$ cat src/rtl/cpu_types_pkg.sv
// Shared CPU types: load opcodes, load/writeback FSM states and the
// request-legality rule used when a load is accepted.
package cpu_types_pkg;

  typedef enum logic [2:0] {
    LB          = 3'd0,
    LBU         = 3'd1,
    LH          = 3'd2,
    LHU         = 3'd3,
    LW          = 3'd4,
    LWL         = 3'd5,
    LWR         = 3'd6,
    LOP_ILLEGAL = 3'd7
  } load_op_t;

  typedef enum logic [1:0] {
    IDLE      = 2'd0,
    READ      = 2'd1,
    WRITEBACK = 2'd2,
    ERROR     = 2'd3
  } lwb_state_t;

  // Halfword loads need an even address, LW needs a word-aligned one.
  // LWL/LWR and byte loads accept any alignment.
  function automatic logic bad_request(load_op_t op, logic [1:0] b);
    logic bad;
    bad = 1'b0;
    case (op)
      LH, LHU:     bad = b[0];
      LW:          bad = (b != 2'b00);
      LOP_ILLEGAL: bad = 1'b1;
      default:     bad = 1'b0;
    endcase
    return bad;
  endfunction

endpackage

$ cat src/rtl/load_writeback_unit_if.sv
// Request, data-bus and register-file write signals of the load unit.
// master = the load unit, slave = execute stage / memory / register file.
interface load_writeback_unit_if;
  import cpu_types_pkg::*;

  logic        start;
  load_op_t    load_op;
  logic [31:0] address;
  logic [4:0]  rt_index;
  logic [31:0] rt_old;
  logic [31:0] mem_address;
  logic        mem_read;
  logic        mem_waitrequest;
  logic [31:0] mem_readdata;
  logic        busy;
  logic        write_enable;
  logic [4:0]  write_reg;
  logic [31:0] write_data;
  logic        done;
  logic        addr_error;

  modport master (
    input  start, load_op, address, rt_index, rt_old,
    input  mem_waitrequest, mem_readdata,
    output mem_address, mem_read,
    output busy, write_enable, write_reg, write_data, done, addr_error
  );

  modport slave (
    output start, load_op, address, rt_index, rt_old,
    output mem_waitrequest, mem_readdata,
    input  mem_address, mem_read,
    input  busy, write_enable, write_reg, write_data, done, addr_error
  );

endinterface

$ cat src/rtl/load_extract.sv
// Combinational byte selection / extension / merge of a little-endian
// memory word into the value written back to rt.
module load_extract
  import cpu_types_pkg::*;
(
  input  load_op_t    op,
  input  logic [1:0]  b,
  input  logic [31:0] word,
  input  logic [31:0] rt_old,
  output logic [31:0] data
);

  logic [31:0] byte_word;
  logic [7:0]  sel_byte;
  logic [15:0] sel_half;
  logic [4:0]  lwl_shift;
  logic [4:0]  lwr_shift;

  assign byte_word = word >> {b, 3'b000};
  assign sel_byte  = byte_word[7:0];
  assign sel_half  = b[1] ? word[31:16] : word[15:0];
  // 8*(3-b) equals {~b,3'b000} for a two-bit b
  assign lwl_shift = {~b, 3'b000};
  assign lwr_shift = {b, 3'b000};

  always_comb begin
    data = 32'h0;
    case (op)
      LB:      data = {{24{sel_byte[7]}}, sel_byte};
      LBU:     data = {24'h0, sel_byte};
      LH:      data = {{16{sel_half[15]}}, sel_half};
      LHU:     data = {16'h0, sel_half};
      LW:      data = word;
      LWL:     data = (word << lwl_shift) | (rt_old & ((32'h1 << lwl_shift) - 32'h1));
      LWR:     data = (word >> lwr_shift) | (rt_old & ~(32'hFFFF_FFFF >> lwr_shift));
      default: data = 32'h0;
    endcase
  end

endmodule

$ cat src/rtl/load_writeback_unit.sv
// Load path: one aligned bus read per request, then a single-cycle
// register-file write of the extracted / merged value.
module load_writeback_unit
  import cpu_types_pkg::*;
(
  input  logic                   clk,
  input  logic                   reset,
  load_writeback_unit_if.master  bus
);

  lwb_state_t  state_reg, state_next;
  load_op_t    op_reg;
  logic [31:0] addr_reg;
  logic [4:0]  rt_reg;
  logic [31:0] rt_old_reg;
  logic [31:0] word_reg;
  logic [31:0] extract_data;

  always_ff @(posedge clk) begin
    if (reset) begin
      state_reg <= IDLE;
    end else begin
      state_reg <= state_next;
    end
  end

  // Request is latched so the bus address and merge operand stay stable
  // even if the execute stage moves on.
  always_ff @(posedge clk) begin
    if (reset) begin
      op_reg     <= LB;
      addr_reg   <= 32'h0;
      rt_reg     <= 5'd0;
      rt_old_reg <= 32'h0;
      word_reg   <= 32'h0;
    end else begin
      if (state_reg == IDLE && bus.start) begin
        op_reg     <= bus.load_op;
        addr_reg   <= bus.address;
        rt_reg     <= bus.rt_index;
        rt_old_reg <= bus.rt_old;
      end
      if (state_reg == READ && !bus.mem_waitrequest) begin
        word_reg <= bus.mem_readdata;
      end
    end
  end

  always_comb begin
    state_next = state_reg;
    case (state_reg)
      IDLE: begin
        if (bus.start) begin
          state_next = bad_request(bus.load_op, bus.address[1:0]) ? ERROR : READ;
        end
      end
      READ:      if (!bus.mem_waitrequest) state_next = WRITEBACK;
      WRITEBACK: state_next = IDLE;
      ERROR:     state_next = IDLE;
      default:   state_next = IDLE;
    endcase
  end

  load_extract u_extract (
    .op     (op_reg),
    .b      (addr_reg[1:0]),
    .word   (word_reg),
    .rt_old (rt_old_reg),
    .data   (extract_data)
  );

  always_comb begin
    bus.mem_address  = 32'h0;
    bus.mem_read     = 1'b0;
    bus.busy         = (state_reg != IDLE);
    bus.write_enable = 1'b0;
    bus.write_reg    = 5'd0;
    bus.write_data   = 32'h0;
    bus.done         = 1'b0;
    bus.addr_error   = 1'b0;
    case (state_reg)
      READ: begin
        bus.mem_read    = 1'b1;
        bus.mem_address = {addr_reg[31:2], 2'b00};
      end
      WRITEBACK: begin
        bus.write_enable = (rt_reg != 5'd0);
        bus.write_reg    = rt_reg;
        bus.write_data   = extract_data;
        bus.done         = 1'b1;
      end
      ERROR: begin
        bus.addr_error = 1'b1;
        bus.done       = 1'b1;
      end
      default: ;
    endcase
  end

endmodule
$ cat src/flat_wrapper.sv
// flat-port wrapper written by rule: the top's interface ports become plain ports
module load_writeback_unit_flat import cpu_types_pkg::*;
  (clk, reset, bus_start, bus_load_op, bus_address, bus_rt_index, bus_rt_old, bus_mem_waitrequest, bus_mem_readdata, bus_mem_address, bus_mem_read, bus_busy, bus_write_enable, bus_write_reg, bus_write_data, bus_done, bus_addr_error);
  load_writeback_unit_if bus_i ();
  input  logic clk;
  input  logic reset;
  input wire logic [$bits(bus_i.start)-1:0] bus_start;
  input wire logic [$bits(bus_i.load_op)-1:0] bus_load_op;
  input wire logic [$bits(bus_i.address)-1:0] bus_address;
  input wire logic [$bits(bus_i.rt_index)-1:0] bus_rt_index;
  input wire logic [$bits(bus_i.rt_old)-1:0] bus_rt_old;
  input wire logic [$bits(bus_i.mem_waitrequest)-1:0] bus_mem_waitrequest;
  input wire logic [$bits(bus_i.mem_readdata)-1:0] bus_mem_readdata;
  output wire logic [$bits(bus_i.mem_address)-1:0] bus_mem_address;
  output wire logic [$bits(bus_i.mem_read)-1:0] bus_mem_read;
  output wire logic [$bits(bus_i.busy)-1:0] bus_busy;
  output wire logic [$bits(bus_i.write_enable)-1:0] bus_write_enable;
  output wire logic [$bits(bus_i.write_reg)-1:0] bus_write_reg;
  output wire logic [$bits(bus_i.write_data)-1:0] bus_write_data;
  output wire logic [$bits(bus_i.done)-1:0] bus_done;
  output wire logic [$bits(bus_i.addr_error)-1:0] bus_addr_error;
  assign bus_i.start = bus_start;
  assign bus_i.load_op = bus_load_op;
  assign bus_i.address = bus_address;
  assign bus_i.rt_index = bus_rt_index;
  assign bus_i.rt_old = bus_rt_old;
  assign bus_i.mem_waitrequest = bus_mem_waitrequest;
  assign bus_i.mem_readdata = bus_mem_readdata;
  assign bus_mem_address = bus_i.mem_address;
  assign bus_mem_read = bus_i.mem_read;
  assign bus_busy = bus_i.busy;
  assign bus_write_enable = bus_i.write_enable;
  assign bus_write_reg = bus_i.write_reg;
  assign bus_write_data = bus_i.write_data;
  assign bus_done = bus_i.done;
  assign bus_addr_error = bus_i.addr_error;
  load_writeback_unit u_core (.clk(clk), .reset(reset), .bus(bus_i));
endmodule
$ cat config.mk
export PLATFORM = ihp-sg13g2
export DESIGN_NAME = load_writeback_unit_flat
export DESIGN_NICKNAME = d
export VERILOG_FILES = /design/src/rtl/cpu_types_pkg.sv /design/src/rtl/load_writeback_unit_if.sv /design/src/rtl/load_extract.sv /design/src/rtl/load_writeback_unit.sv /design/src/flat_wrapper.sv
export SDC_FILE = /design/constraint.sdc
export NUM_CORES = 1
export LEC_CHECK = 0
export ABC_CLOCK_PERIOD_IN_PS = 1110
export BUFFER_PORTS_ARGS = -buffer_cell sg13g2_buf_2
export CELL_PAD_IN_SITES_DETAIL_PLACEMENT = 1
export CELL_PAD_IN_SITES_GLOBAL_PLACEMENT = 2
export CORE_ASPECT_RATIO = 1.5
export CORE_MARGIN = 20
export CORE_UTILIZATION = 31
export CTS_CLUSTER_SIZE = 6
export DETAILED_ROUTE_END_ITERATION = 16
export PLACE_DENSITY = 0.83
export SETUP_SLACK_MARGIN = 0.2
export SYNTH_ARGS = -nofsm -noshare
export SYNTH_HDL_FRONTEND = slang
export SYNTH_SLANG_ARGS = --single-unit
$ cat constraint.sdc
create_clock -name clk -period 1.11 [get_ports clk]
set_clock_uncertainty 0.15 [all_clocks]
set_input_delay 0.1665 -clock clk [delete_from_list [all_inputs] [get_ports clk]]
set_output_delay 0.1665 -clock clk [all_outputs]
set_load 0.02 [all_outputs]
# Word level (Yosys, flattened, before mapping)
# Cells that the tools add are included.
# word_totals
register_bits	106
# op_classes
add_sub_neg	1
eq_ne	15
shift	4
mux	16
bitwise	6
reduce_logical	11
# ops
operator	count
32-bit case mux with 7 select lines	1
32-bit bitwise AND	2
32-bit two-way mux	2
32-bit bitwise OR	2
32-bit inverter	1
1-bit by 5-bit left shift with 32-bit output, first input constant	1
32-bit by 5-bit left shift with 32-bit output	1
32-bit by 5-bit >> shifter with 32-bit output	1
32-bit by 5-bit >> shifter with 32-bit output, first input constant	1
32-bit by 1-bit subtractor with 32-bit output, second input constant	1
16-bit two-way mux	1
3-bit == test, second input constant	5
3-bit by 2-bit == test with 1-bit output, second input constant	4
1-bit two-way mux	6
2-bit two-way mux	3
2-bit case mux with 3 select lines	1
5-bit two-way mux	1
5-bit nonzero test	1
2-bit == test, second input constant	2
2-bit inequality test, second input constant	2
2-bit nonzero test	2
2-bit OR reduction	2
3-bit by 1-bit == test with 1-bit output, second input constant	1
3-bit zero test	1
other kinds (7)	8

# Logic depth before layout (Yosys ltp)
# Gate-level depths: netlist of the first run.
# logic_depth
depth_word	8
depth_mapped	8
depth_no_buf	5

# Hierarchy
# From an unflattened synthesis of the first run, not the netlist that was laid out.
# unflattened
cells_unflattened	829
area_unflattened_um2	12805.1
# by_module_without_submodules
mod	n_inst	cells_per_inst	area_per_inst_um2	seq_area_each_um2
load_writeback_unit	1	555	9536.5	5192.8
load_extract	1	274	3268.6	0.0

# Worst setup path after synthesis of the first run
# OpenSTA, ideal clock, no wires.
# synth_timing
path_type	flip-flop to output port
from	register u_core.op_reg[2]
to	output port bus_write_data[0]
arrival_time_ns	1.012
required_time_ns	0.794
path_slack_ns	-0.219
stages_incl_launch_ff	9
cell_sequence	dfrbpq_1 -> buf_16 -> nor2b_2 -> and2_2 -> buf_8 -> or2_1 -> buf_4 -> a221oi_1 -> a21oi_1
# synth_via
elab_chain_len	3
word_cells_on_any_way	9
# synth_rtl
element	line_no	text
start: declaration	load_writeback_unit.sv:12	load_op_t op_reg;
start signal: assignment	load_writeback_unit.sv:38	op_reg <= bus.load_op;
3-bit == test, or another cell as far along	load_extract.sv:28	case (op)
32-bit case mux with 7 select lines *	load_extract.sv:28	
32-bit two-way mux *	load_writeback_unit.sv:81	case (state_reg)
end: declaration	flat_wrapper.sv:19	output wire logic [$bits(bus_i.write_data)-1:0] bus_write_data;
# Every way passes the cells marked *; elsewhere a longest branch is shown, timed or not.

# Worst setup path in the final report of the first run
# layout_timing
from	register u_core.addr_reg[0]
to	output port bus_write_data[7]
# layout_via
elab_chain_len	7
word_cells_on_any_way	13
# layout_rtl
element	line_no	text
start: declaration	load_writeback_unit.sv:13	logic [31:0] addr_reg;
start signal: assignment	load_writeback_unit.sv:39	addr_reg <= bus.address;
2-bit inverter	load_extract.sv:23	assign lwl_shift = {~b, 3'b000};
1-bit by 5-bit left shift with 32-bit output	load_extract.sv:34	LWL: data = (word << lwl_shift) | (rt_old & ((32'h1 << lwl_shift) - 32'h1));
32-bit by 1-bit subtractor with 32-bit output	load_extract.sv:34	
32-bit bitwise AND	load_extract.sv:34	
32-bit bitwise OR	load_extract.sv:34	
32-bit case mux with 7 select lines *	load_extract.sv:28	
32-bit two-way mux *	load_writeback_unit.sv:81	
# Marked as above.

==> results.yml, run 1 <==
run:
  cap_violations: 0
floorplan:
  core_area_mm2: 0.0383
  fp.dieW_um: 201
  die_y_um: 282
  dieArea_mm2: 0.0567
  start_util: 0.316
  taps: 0
  ioPinCount: 182
  rows: 63
layout:
  nets: 1531
  n_antenna_cell: 0
  fin_cells: 1436
  drive_gt1_frac: 0.487
  syn_to_final_growth_pct: 88.6
global_routing:
  grt_max_degree: 17
  grt.total_usage: 0.109
  grt_pass1_vias: 8614
  grt.overflow.total: 0
  antenna_found_initial: 0
  grt_pass1_wl_mm: 67.9
timing:
  relSlewSlack: 0.882
  holdWs_ns: 0.0185
  worstMarginPinSlew_ns: 0.296
  rsz0062_at_grt: "true"
  period_minus_slack_ns: 1.81
  drv_fanout: 1
  hold_viol: 0
  report.final.slew_viol_count: 0
  setup_violations: 177
  finalWorstSetupSlack_ns: -0.700
  finalCritPeriodShare: 1.63
  fmax_mhz: 552
setup_path:
  path_cells: "mux4_1 -> buf_1 -> buf_2 -> a221oi_1 -> a21oi_2 -> buf_8"
  path_class: "reg -> out"
  cp-end-kind: "output pin"
  start_kind: "flip-flop"
  cp_slowest_cell: "mux4_1"
  arrival_ns: 1.49
  critPathMaxStageDelay_ns: 0.27
  crit_required_ns: 0.79
  crit_fanout: 7
placed_design:
  dp.cells: 1258
  gp_congestion: 0.557
  portBuffers: 179
  place_hpwl_mm: 33.1
cts:
  cts_buffer_depth: 2
  cts_buffers: 17
  cts_tree: "built"
  cts.reportedPaths.clkPinSlew_ns: 0.03
  cts.sinks: 106
  insertion_delay_ns: 0.30
  htree_levels: 4
  cts_root_buf: "buf_8"
route:
  vias_per_cell: 5.80
  first_pass_iters: 5
  wl_metal3_mm: 17.7
  wl_metal2_mm: 27.2
  drc_errors: 0
  wl_per_cell_um: 34.1
  wirelength_mm: 49.0
  highest_layer: "Metal5"
  wl_metal4_mm: 4.04
  drt_iter0_drc: 503
  ant_nets: 0
  vias: 8330
yosys:
  synth_area_mm2: 0.0121
  syn_inst: 814
  synth_area_leader_cell: "dfrbpq_1"
  synth_top_cell_area_share: 0.430
  synth_cell_type_count: 33
  yosys-top-cells-area: "dfrbpq_1, nand2_1, a21oi_1"
  yosysMostFrequentCell: "nand2_1"
  yosysWarnings: 1
  postSynthAreaPerCell_um2: 14.8
  synth_seq_cells: 106
  synthFlopType: "dfrbpq_1"
  yosys-top-cells-count: "nand2_1, a21oi_1, dfrbpq_1"
  synth-seq-area-share: 0.430
pwr:
  peakVddDrop_mv: 8.98
  p_leak_nw: 1070
  p_per_area_mw_per_mm2: 508
  report.power.total_mw: 11.6
run_status:
  outcome: "finished with violations"
  violations: "max-fanout violations, negative setup slack"
min_path:
  hold_class: "in -> reg"
-- area by class of cell --
type	instances	area (µm²)
clock inverter	6	32.7
fill	2443	15500
inverter	13	76.2
clock buffer	26	815
timing repair buffer	569	8650
tie	108	784
sequential	106	5210
multi-input combinational	608	7240
-- layer usage --
| metal | GRT usage | vias up |
|---|---|---|
| Metal5 | 0 | - |
| Metal4 | 0.0159 | 4 |
| Metal3 | 0.141 | 353 |
| Metal2 | 0.293 | 3982 |
| Metal1 | - | 3991 |
-- path summary, 6_finish.rpt --
path	from	to	slack, ns	cells past startpoint
max	u_core.addr_reg[0]$_SDFFE_PP0P_	bus_write_data[7]	-0.70	6
min	reset	u_core.addr_reg[3]$_SDFFE_PP0P_	0.02	3
max reg2reg	u_core.state_reg[0]$_SDFFE_PP0P_	u_core.addr_reg[0]$_SDFFE_PP0P_	-0.30	13
min reg2reg	u_core.addr_reg[5]$_SDFFE_PP0P_	u_core.addr_reg[5]$_SDFFE_PP0P_	0.16	2
-- per-stage QoR --
step / setup TNS [ns] / instance area, µm² / setup WS [ns] / util
floorplan: -3.52 / 14000 / -0.183 / -
global placement: -13.99 / 16800 / -0.398 / 0.438
detailed placement: -28.82 / 16800 / -0.452 / 0.439
CTS: -39.56 / 21800 / -0.637 / 0.569
global route: -61.15 / 22800 / -0.757 / 0.595
finish: -51.74 / 22800 / -0.700 / 0.595
-- power breakdown --
part / internal (mW) / switching [mW]
Clock: 2.27 / 1.23
Combinational: 1.43 / 1.08
Sequential: 5.45 / 0.127
-- critical path: cells and delay by family (launching register included) --
family	cells	cell delay, ns
flip-flops	1	0.26
AO/OA/AOI/OAI	2	0.39
multiplexers	1	0.27
buffers and inverters	3	0.28
-- cells by family (layout without fill, tap and decap cells) --
family / count (synthesis) / count (layout) / share of synthesized area
and+or+nand+nor: 343 / 343 / 0.226
AOI/OAI and AO/OA: 223 / 223 / 0.182
DFF: 106 / 106 / 0.430
buffers and inverters: 98 / 614 / 0.0862
muxes: 42 / 42 / 0.0746
other: 2 / 108 / 0.00120
-- timing repair --
item | in CTS | in global routing
endpoints found under the hold margin | 106 | 0
gates resized for setup | 265 | 107
setup buffers | 21 | 18
hold buffers | 107 | 0
cloned | 0 | 0
pin swaps | 74 | 40
endpoints found under the setup margin | 178 | 178
-- layout by cell type, fill, tap and decap left out, drive strengths merged --
| cell | netlist | final |
|---|---|---|
| nor2b | 13 | 13 |
| and4 | 1 | 1 |
| mux4 | 7 | 7 |
| inv | 13 | 19 |
| a221oi | 22 | 22 |
| buf | 85 | 488 |
| and3 | 4 | 4 |
| nand4 | 3 | 3 |
| and2 | 60 | 60 |
| nand3 | 7 | 7 |
| a21o | 4 | 4 |
| nor2 | 10 | 10 |
| a21oi | 155 | 155 |
| o21ai | 21 | 21 |
| nand2 | 231 | 231 |
| nand2b | 10 | 10 |
| a22oi | 21 | 21 |
| dlygate4sd3 | 0 | 107 |
| or2 | 1 | 1 |
| mux2 | 35 | 35 |
| dfrbpq | 106 | 106 |
| tielo | 1 | 2 |
| nor4 | 1 | 1 |
| tiehi | 1 | 106 |
| nand3b | 2 | 2 |
Power figures use the tool's default switching activity.
==> inputs of run 2 (changes only) <==
- CAP_MARGIN: default -> 20
- PLACE_DENSITY: 0.83 -> 0.84
- SKIP_CTS_REPAIR_TIMING: default -> 1
==> results.yml, run 2 (synthesized netlist as in run 1, its figures left out) <==
run_status:
  outcome: "finished with violations"
  violations: "max-fanout violations, negative setup slack"
timing:
  hold_viol: 0
  finalWorstSetupSlack_ns: -0.717
  fmax_mhz: 547
  drv_fanout: 1
  setup-tns-final_ns: -38.53
  setup_violations: 154
  period_minus_slack_ns: 1.83
  finalCritPeriodShare: 1.65
  rsz0062_at_grt: "true"
  relSlewSlack: 0.893
  worstMarginPinSlew_ns: 0.269
  report.final.slew_viol_count: 0
setup_path:
  crit_family: "compound AO/OA/AOI/OAI gates"
  r2r_slack_ns: -0.20
  path_cells: "buf_8 -> o21ai_1 -> buf_2 -> buf_8 -> mux2_1 -> a22oi_1 -> a21oi_2 -> buf_8"
  cp-end-kind: "output pin"
  cp_slowest_cell: "dfrbpq_2"
  start_kind: "flip-flop"
  crit_buf_inv: 4
  r2r_end: "u_core.addr_reg[29]$_SDFFE_PP0P_"
  cpMostUsedCell: "buf_8"
  crit_required_ns: 0.79
  arrival_ns: 1.51
  path_class: "reg -> out"
  reg2reg_from: "u_core.state_reg[0]$_SDFFE_PP0P_"
  critPathMaxStageDelay_ns: 0.21
  crit_fanout: 7
  worst-r2r-cell-count: 10
layout:
  nets: 1511
  final_cell_mix: "buf_2, nand2_2, buf_1, a21oi_2, dlygate4sd3_1"
  fill_cells: 2477
  final_common_cell: "buf_2"
  multi_input_area_mm2: 0.00716
  n_antenna_cell: 0
  drive_gt1_frac: 0.470
  syn_to_final_growth_pct: 83.1
  ff_latch_area_mm2: 0.00521
route:
  drc_errors: 0
  drt_iter0_drc: 540
  vias_per_cell: 5.77
  wl_per_cell_um: 33.3
  first_pass_iters: 4
  vias: 8168
  wirelength_mm: 47.1
  ant_nets: 0
pwr:
  peakVddDrop_mv: 13.7
  report.power.total_mw: 11.5
  p_per_area_mw_per_mm2: 519
  p_leak_nw: 1100
floorplan:
  fp.dieW_um: 201
  dieArea_mm2: 0.0567
  core_area_mm2: 0.0383
  start_util: 0.316
  rows: 63
  die_y_um: 282
  taps: 0
  ioPinCount: 182
run:
  cap_violations: 0
placed_design:
  place_hpwl_mm: 32.5
  portBuffers: 179
  gp_congestion: 0.553
global_routing:
  grt_pass1_wl_mm: 56.6
  grt.overflow.total: 0
  grt_max_degree: 17
  grt.total_usage: 0.0903
  antenna_found_initial: 0
  grt_pass1_vias: 7612
min_path:
  holdPathEnd: "u_core.rt_old_reg[21]$_SDFFE_PP0P_"
  min-delay-start: "reset"
  whs_path_depth: 3
  hold_class: "in -> reg"
cts:
  cts_root_buf: "buf_8"
  cts.sinks: 106
  htree_levels: 4
  cts.reportedPaths.clkPinSlew_ns: 0.03
  insertion_delay_ns: 0.30
  cts_buffer_depth: 2
  cts_tree: "built"
  cts_buffers: 17
run 2: cell types whose count changed in the layout (fill, tap and decap cells not counted), sizes merged:
| cell | delta |
|---|---|
| buf | -20 |
run 2: per-layer routing:
| layer | global-route usage | up-vias | wire length [µm] |
|---|---|---|---|
| Metal1 | - | 3939 | - |
| Metal2 | 0.235 | 3935 | 26600 |
| Metal3 | 0.129 | 294 | 17200 |
| Metal4 | 0.00753 | 0 | 3340 |
| Metal5 | 0 | - | 0 |
run 2: worst max path at each step:
stage | depth (start not counted) | startpoint | slack [ns] | endpoint
after detailed placement | 9 | u_core.state_reg[0]$_SDFFE_PP0P_ | -0.48 | u_core.addr_reg[11]$_SDFFE_PP0P_
after CTS | 8 | u_core.addr_reg[0]$_SDFFE_PP0P_ | -0.73 | bus_write_data[30]
after floorplan | 8 | u_core.op_reg[2]$_SDFFE_PP0P_ | -0.18 | bus_write_data[7]
final | 8 | u_core.addr_reg[0]$_SDFFE_PP0P_ | -0.72 | bus_write_data[30]
after global placement | 8 | u_core.addr_reg[0]$_SDFFE_PP0P_ | -0.41 | bus_write_data[30]
after global routing | 8 | u_core.addr_reg[1]$_SDFFE_PP0P_ | -0.80 | bus_write_data[30]
run 2: cell type report:
class,count,share of cell area
Inverter,13,0.00361
Timing Repair Buffer,549,0.364
Tie cell,108,0.0354
Multi-Input combinational cell,608,0.324
Clock buffer,26,0.0368
Sequential cell,106,0.235
Clock inverter,6,0.00148
run 2: power by group:
group / internal (mW) / switching [mW]
sequential: 5.45 / 0.131
clock: 2.27 / 1.28
combinational: 1.32 / 1.03
run 2: worst reg2reg max path, stage by stage, from the launching register on:
cell and delay (ns):
dfrbpq_2 0.20, buf_1 0.08, buf_2 0.08, nor2_2 0.07
inv_2 0.05, nor2_2 0.09, buf_8 0.11, buf_16 0.09
buf_16 0.09, nand2_2 0.06, a21oi_1 0.10
run 2: stage by stage:
step | instances | worst slack (ns) | util | hold slack, ns | cell area (µm²)
5_1_grt | 1416 | -0.802 | 0.578 | 0.0113 | 22100
6_report | 1416 | -0.717 | 0.578 | 0.0277 | 22100
4_1_cts | 1275 | -0.733 | 0.454 | -0.144 | 17400
2_1_floorplan | 920 | -0.183 | - | 0.115 | 14000
3_3_place_gp | 1242 | -0.405 | 0.432 | 0.132 | 16500
3_5_place_dp | 1243 | -0.482 | 0.432 | 0.139 | 16500
==> inputs of run 3 (changes only) <==
- ABC_AREA: default -> 1
- CORE_UTILIZATION: 31 -> 29
- PLACE_DENSITY: 0.84 -> 0.83
==> results.yml, run 3 <==
global_routing:
  grt.total_usage: 0.0874
  grt_pass1_vias: 8293
  grt.overflow.total: 0
  antenna_found_initial: 0
  grt_max_degree: 17
  grt_pass1_wl_mm: 58.5
placed_design:
  portBuffers: 179
  gp_congestion: 0.558
  dp.cells: 1465
  postPlaceCellArea_mm2: 0.0171
  dp_slack_ns: -0.532
  place_hpwl_mm: 34.1
layout:
  fin_cells: 1655
  final_cell_mix: "nand2_1, buf_2, buf_1, o21ai_1, inv_1"
  n_antenna_cell: 0
  final_common_cell: "nand2_1"
  syn_to_final_growth_pct: 85.1
  stdcell_area_mm2: 0.0228
  nets: 1751
  drive_gt1_frac: 0.330
cts:
  cts.reportedPaths.clkPinSlew_ns: 0.03
  cts_buffers: 17
  cts_root_buf: "buf_8"
  htree_levels: 4
  cts_buffer_depth: 2
  cts.sinks: 106
  insertion_delay_ns: 0.31
  cts_tree: "built"
setup_path:
  crit_family: "buffers and inverters"
  arrival_ns: 1.50
  start_kind: "flip-flop"
  critPathMaxStageDelay_ns: 0.21
  path_cells: "inv_4 -> buf_1 -> nor2_2 -> buf_2 -> buf_1 -> buf_1 -> nand3_1 -> nor2_1 -> nor2_2 -> nand3_1 -> nor2b_1 -> nor2_2 -> buf_2"
  crit_fanout: 4
  crit_required_ns: 0.79
  cp_slowest_cell: "dfrbpq_2"
  path_class: "reg -> out"
  cp-end-kind: "output pin"
  crit_buf_inv: 6
yosys:
  yosysWarnings: 1
  synthFlopType: "dfrbpq_1"
  syn_inst: 1002
  synth_top_cell_area_share: 0.421
  synth_cell_type_count: 25
  synth_area_leader_cell: "dfrbpq_1"
  postSynthAreaPerCell_um2: 12.3
  yosysMostFrequentCell: "nand2_1"
  yosys-top-cells-count: "nand2_1, o21ai_1, a21oi_1"
  yosys-top-cells-area: "dfrbpq_1, nand2_1, o21ai_1"
  synth_area_mm2: 0.0123
  synth-seq-area-share: 0.421
  synth_seq_cells: 106
route:
  wl_metal3_mm: 18.4
  wirelength_mm: 47.0
  wl_per_cell_um: 28.4
  wl_metal2_mm: 26.2
  drt_iter0_drc: 411
  wl_metal4_mm: 2.52
  first_pass_iters: 5
  vias_per_cell: 5.33
  highest_layer: "Metal4"
  ant_nets: 0
  drc_errors: 0
  vias: 8827
timing:
  relSlewSlack: 0.920
  finalCritPeriodShare: 1.63
  holdWs_ns: -0.000996
  setup_violations: 149
  hold_viol: 1
  drv_fanout: 1
  setup-tns-final_ns: -34.52
  finalWorstSetupSlack_ns: -0.702
  fmax_mhz: 552
  worstMarginPinSlew_ns: 0.200
  report.final.slew_viol_count: 0
  period_minus_slack_ns: 1.81
  rsz0062_at_grt: "true"
min_path:
  hold_class: "in -> reg"
floorplan:
  dieArea_mm2: 0.0610
  ioPinCount: 182
  rows: 66
  start_util: 0.294
  core_area_mm2: 0.0419
  die_y_um: 293
  fp.dieW_um: 208
  taps: 0
run_status:
  outcome: "finished with violations"
  violations: "negative hold slack, max-fanout violations, negative setup slack"
pwr:
  peakVddDrop_mv: 12.5
  p_leak_nw: 1250
  p_per_area_mw_per_mm2: 541
  report.power.total_mw: 12.4
run:
  cap_violations: 0
-- run 3: per-layer routing --
| metal | global-route usage | vias to the layer above |
|---|---|---|
| Metal5 | 0 | - |
| Metal4 | 0.00525 | 0 |
| Metal3 | 0.132 | 228 |
| Metal2 | 0.222 | 4116 |
| Metal1 | - | 4483 |
-- run 3: path summary, 6_finish.rpt --
path | start | to | slack, ns | depth (start not counted)
worst min register to register | u_core.rt_old_reg[6]$_SDFFE_PP0P_ | u_core.rt_old_reg[6]$_SDFFE_PP0P_ | 0.14 | 2
worst min-delay path | bus_load_op[2] | u_core.state_reg[1]$_SDFFE_PP0P_ | -0.001 | 5
worst max register to register | u_core.state_reg[1]$_SDFFE_PP0P_ | u_core.addr_reg[30]$_SDFFE_PP0P_ | -0.18 | 8
worst max-delay path | u_core.op_reg[1]$_SDFFE_PP0P_ | bus_write_data[14] | -0.70 | 13
-- run 3: kinds of logic (layout without fill, tap and decap cells) --
group	after synthesis	count (layout)	synth area share
flip-flops	106	106	0.421
other	2	108	0.00118
AND/OR/NAND/NOR	431	431	0.267
buffers and inverters	191	738	0.108
AO/OA/AOI/OAI	272	272	0.203
-- run 3: through the flow --
stage	hold WS, ns	utilization
after floorplan	0.0664	-
after global placement	0.127	0.407
after detailed placement	0.130	0.407
after CTS	-0.183	0.427
after global routing	0.0167	0.545
final	-0.000996	0.545
-- run 3: layout make-up --
type                    count  area, µm²
flip-flops and latches    106       5210
tie cells                 108        784
multi-input cells         703       6470
clock buffers              25        807
repair buffers            589       8820
inverters                 118        724
clock inverters             6       32.7
fillers                  2898      19100
-- run 3: worst min-delay path: cells and delay by family --
kind,cells,cell delay (ns)
AO/OA/AOI/OAI,2,0.13
buffers and inverters,1,0.06
AND/OR/NAND/NOR,2,0.07
-- run 3: where the power goes --
| part | total [mW] | switching, mW | internal [mW] |
|---|---|---|---|
| Clock | 3.47 | 1.21 | 2.26 |
| Sequential | 5.73 | 0.138 | 5.59 |
| Combinational | 3.16 | 1.46 | 1.70 |
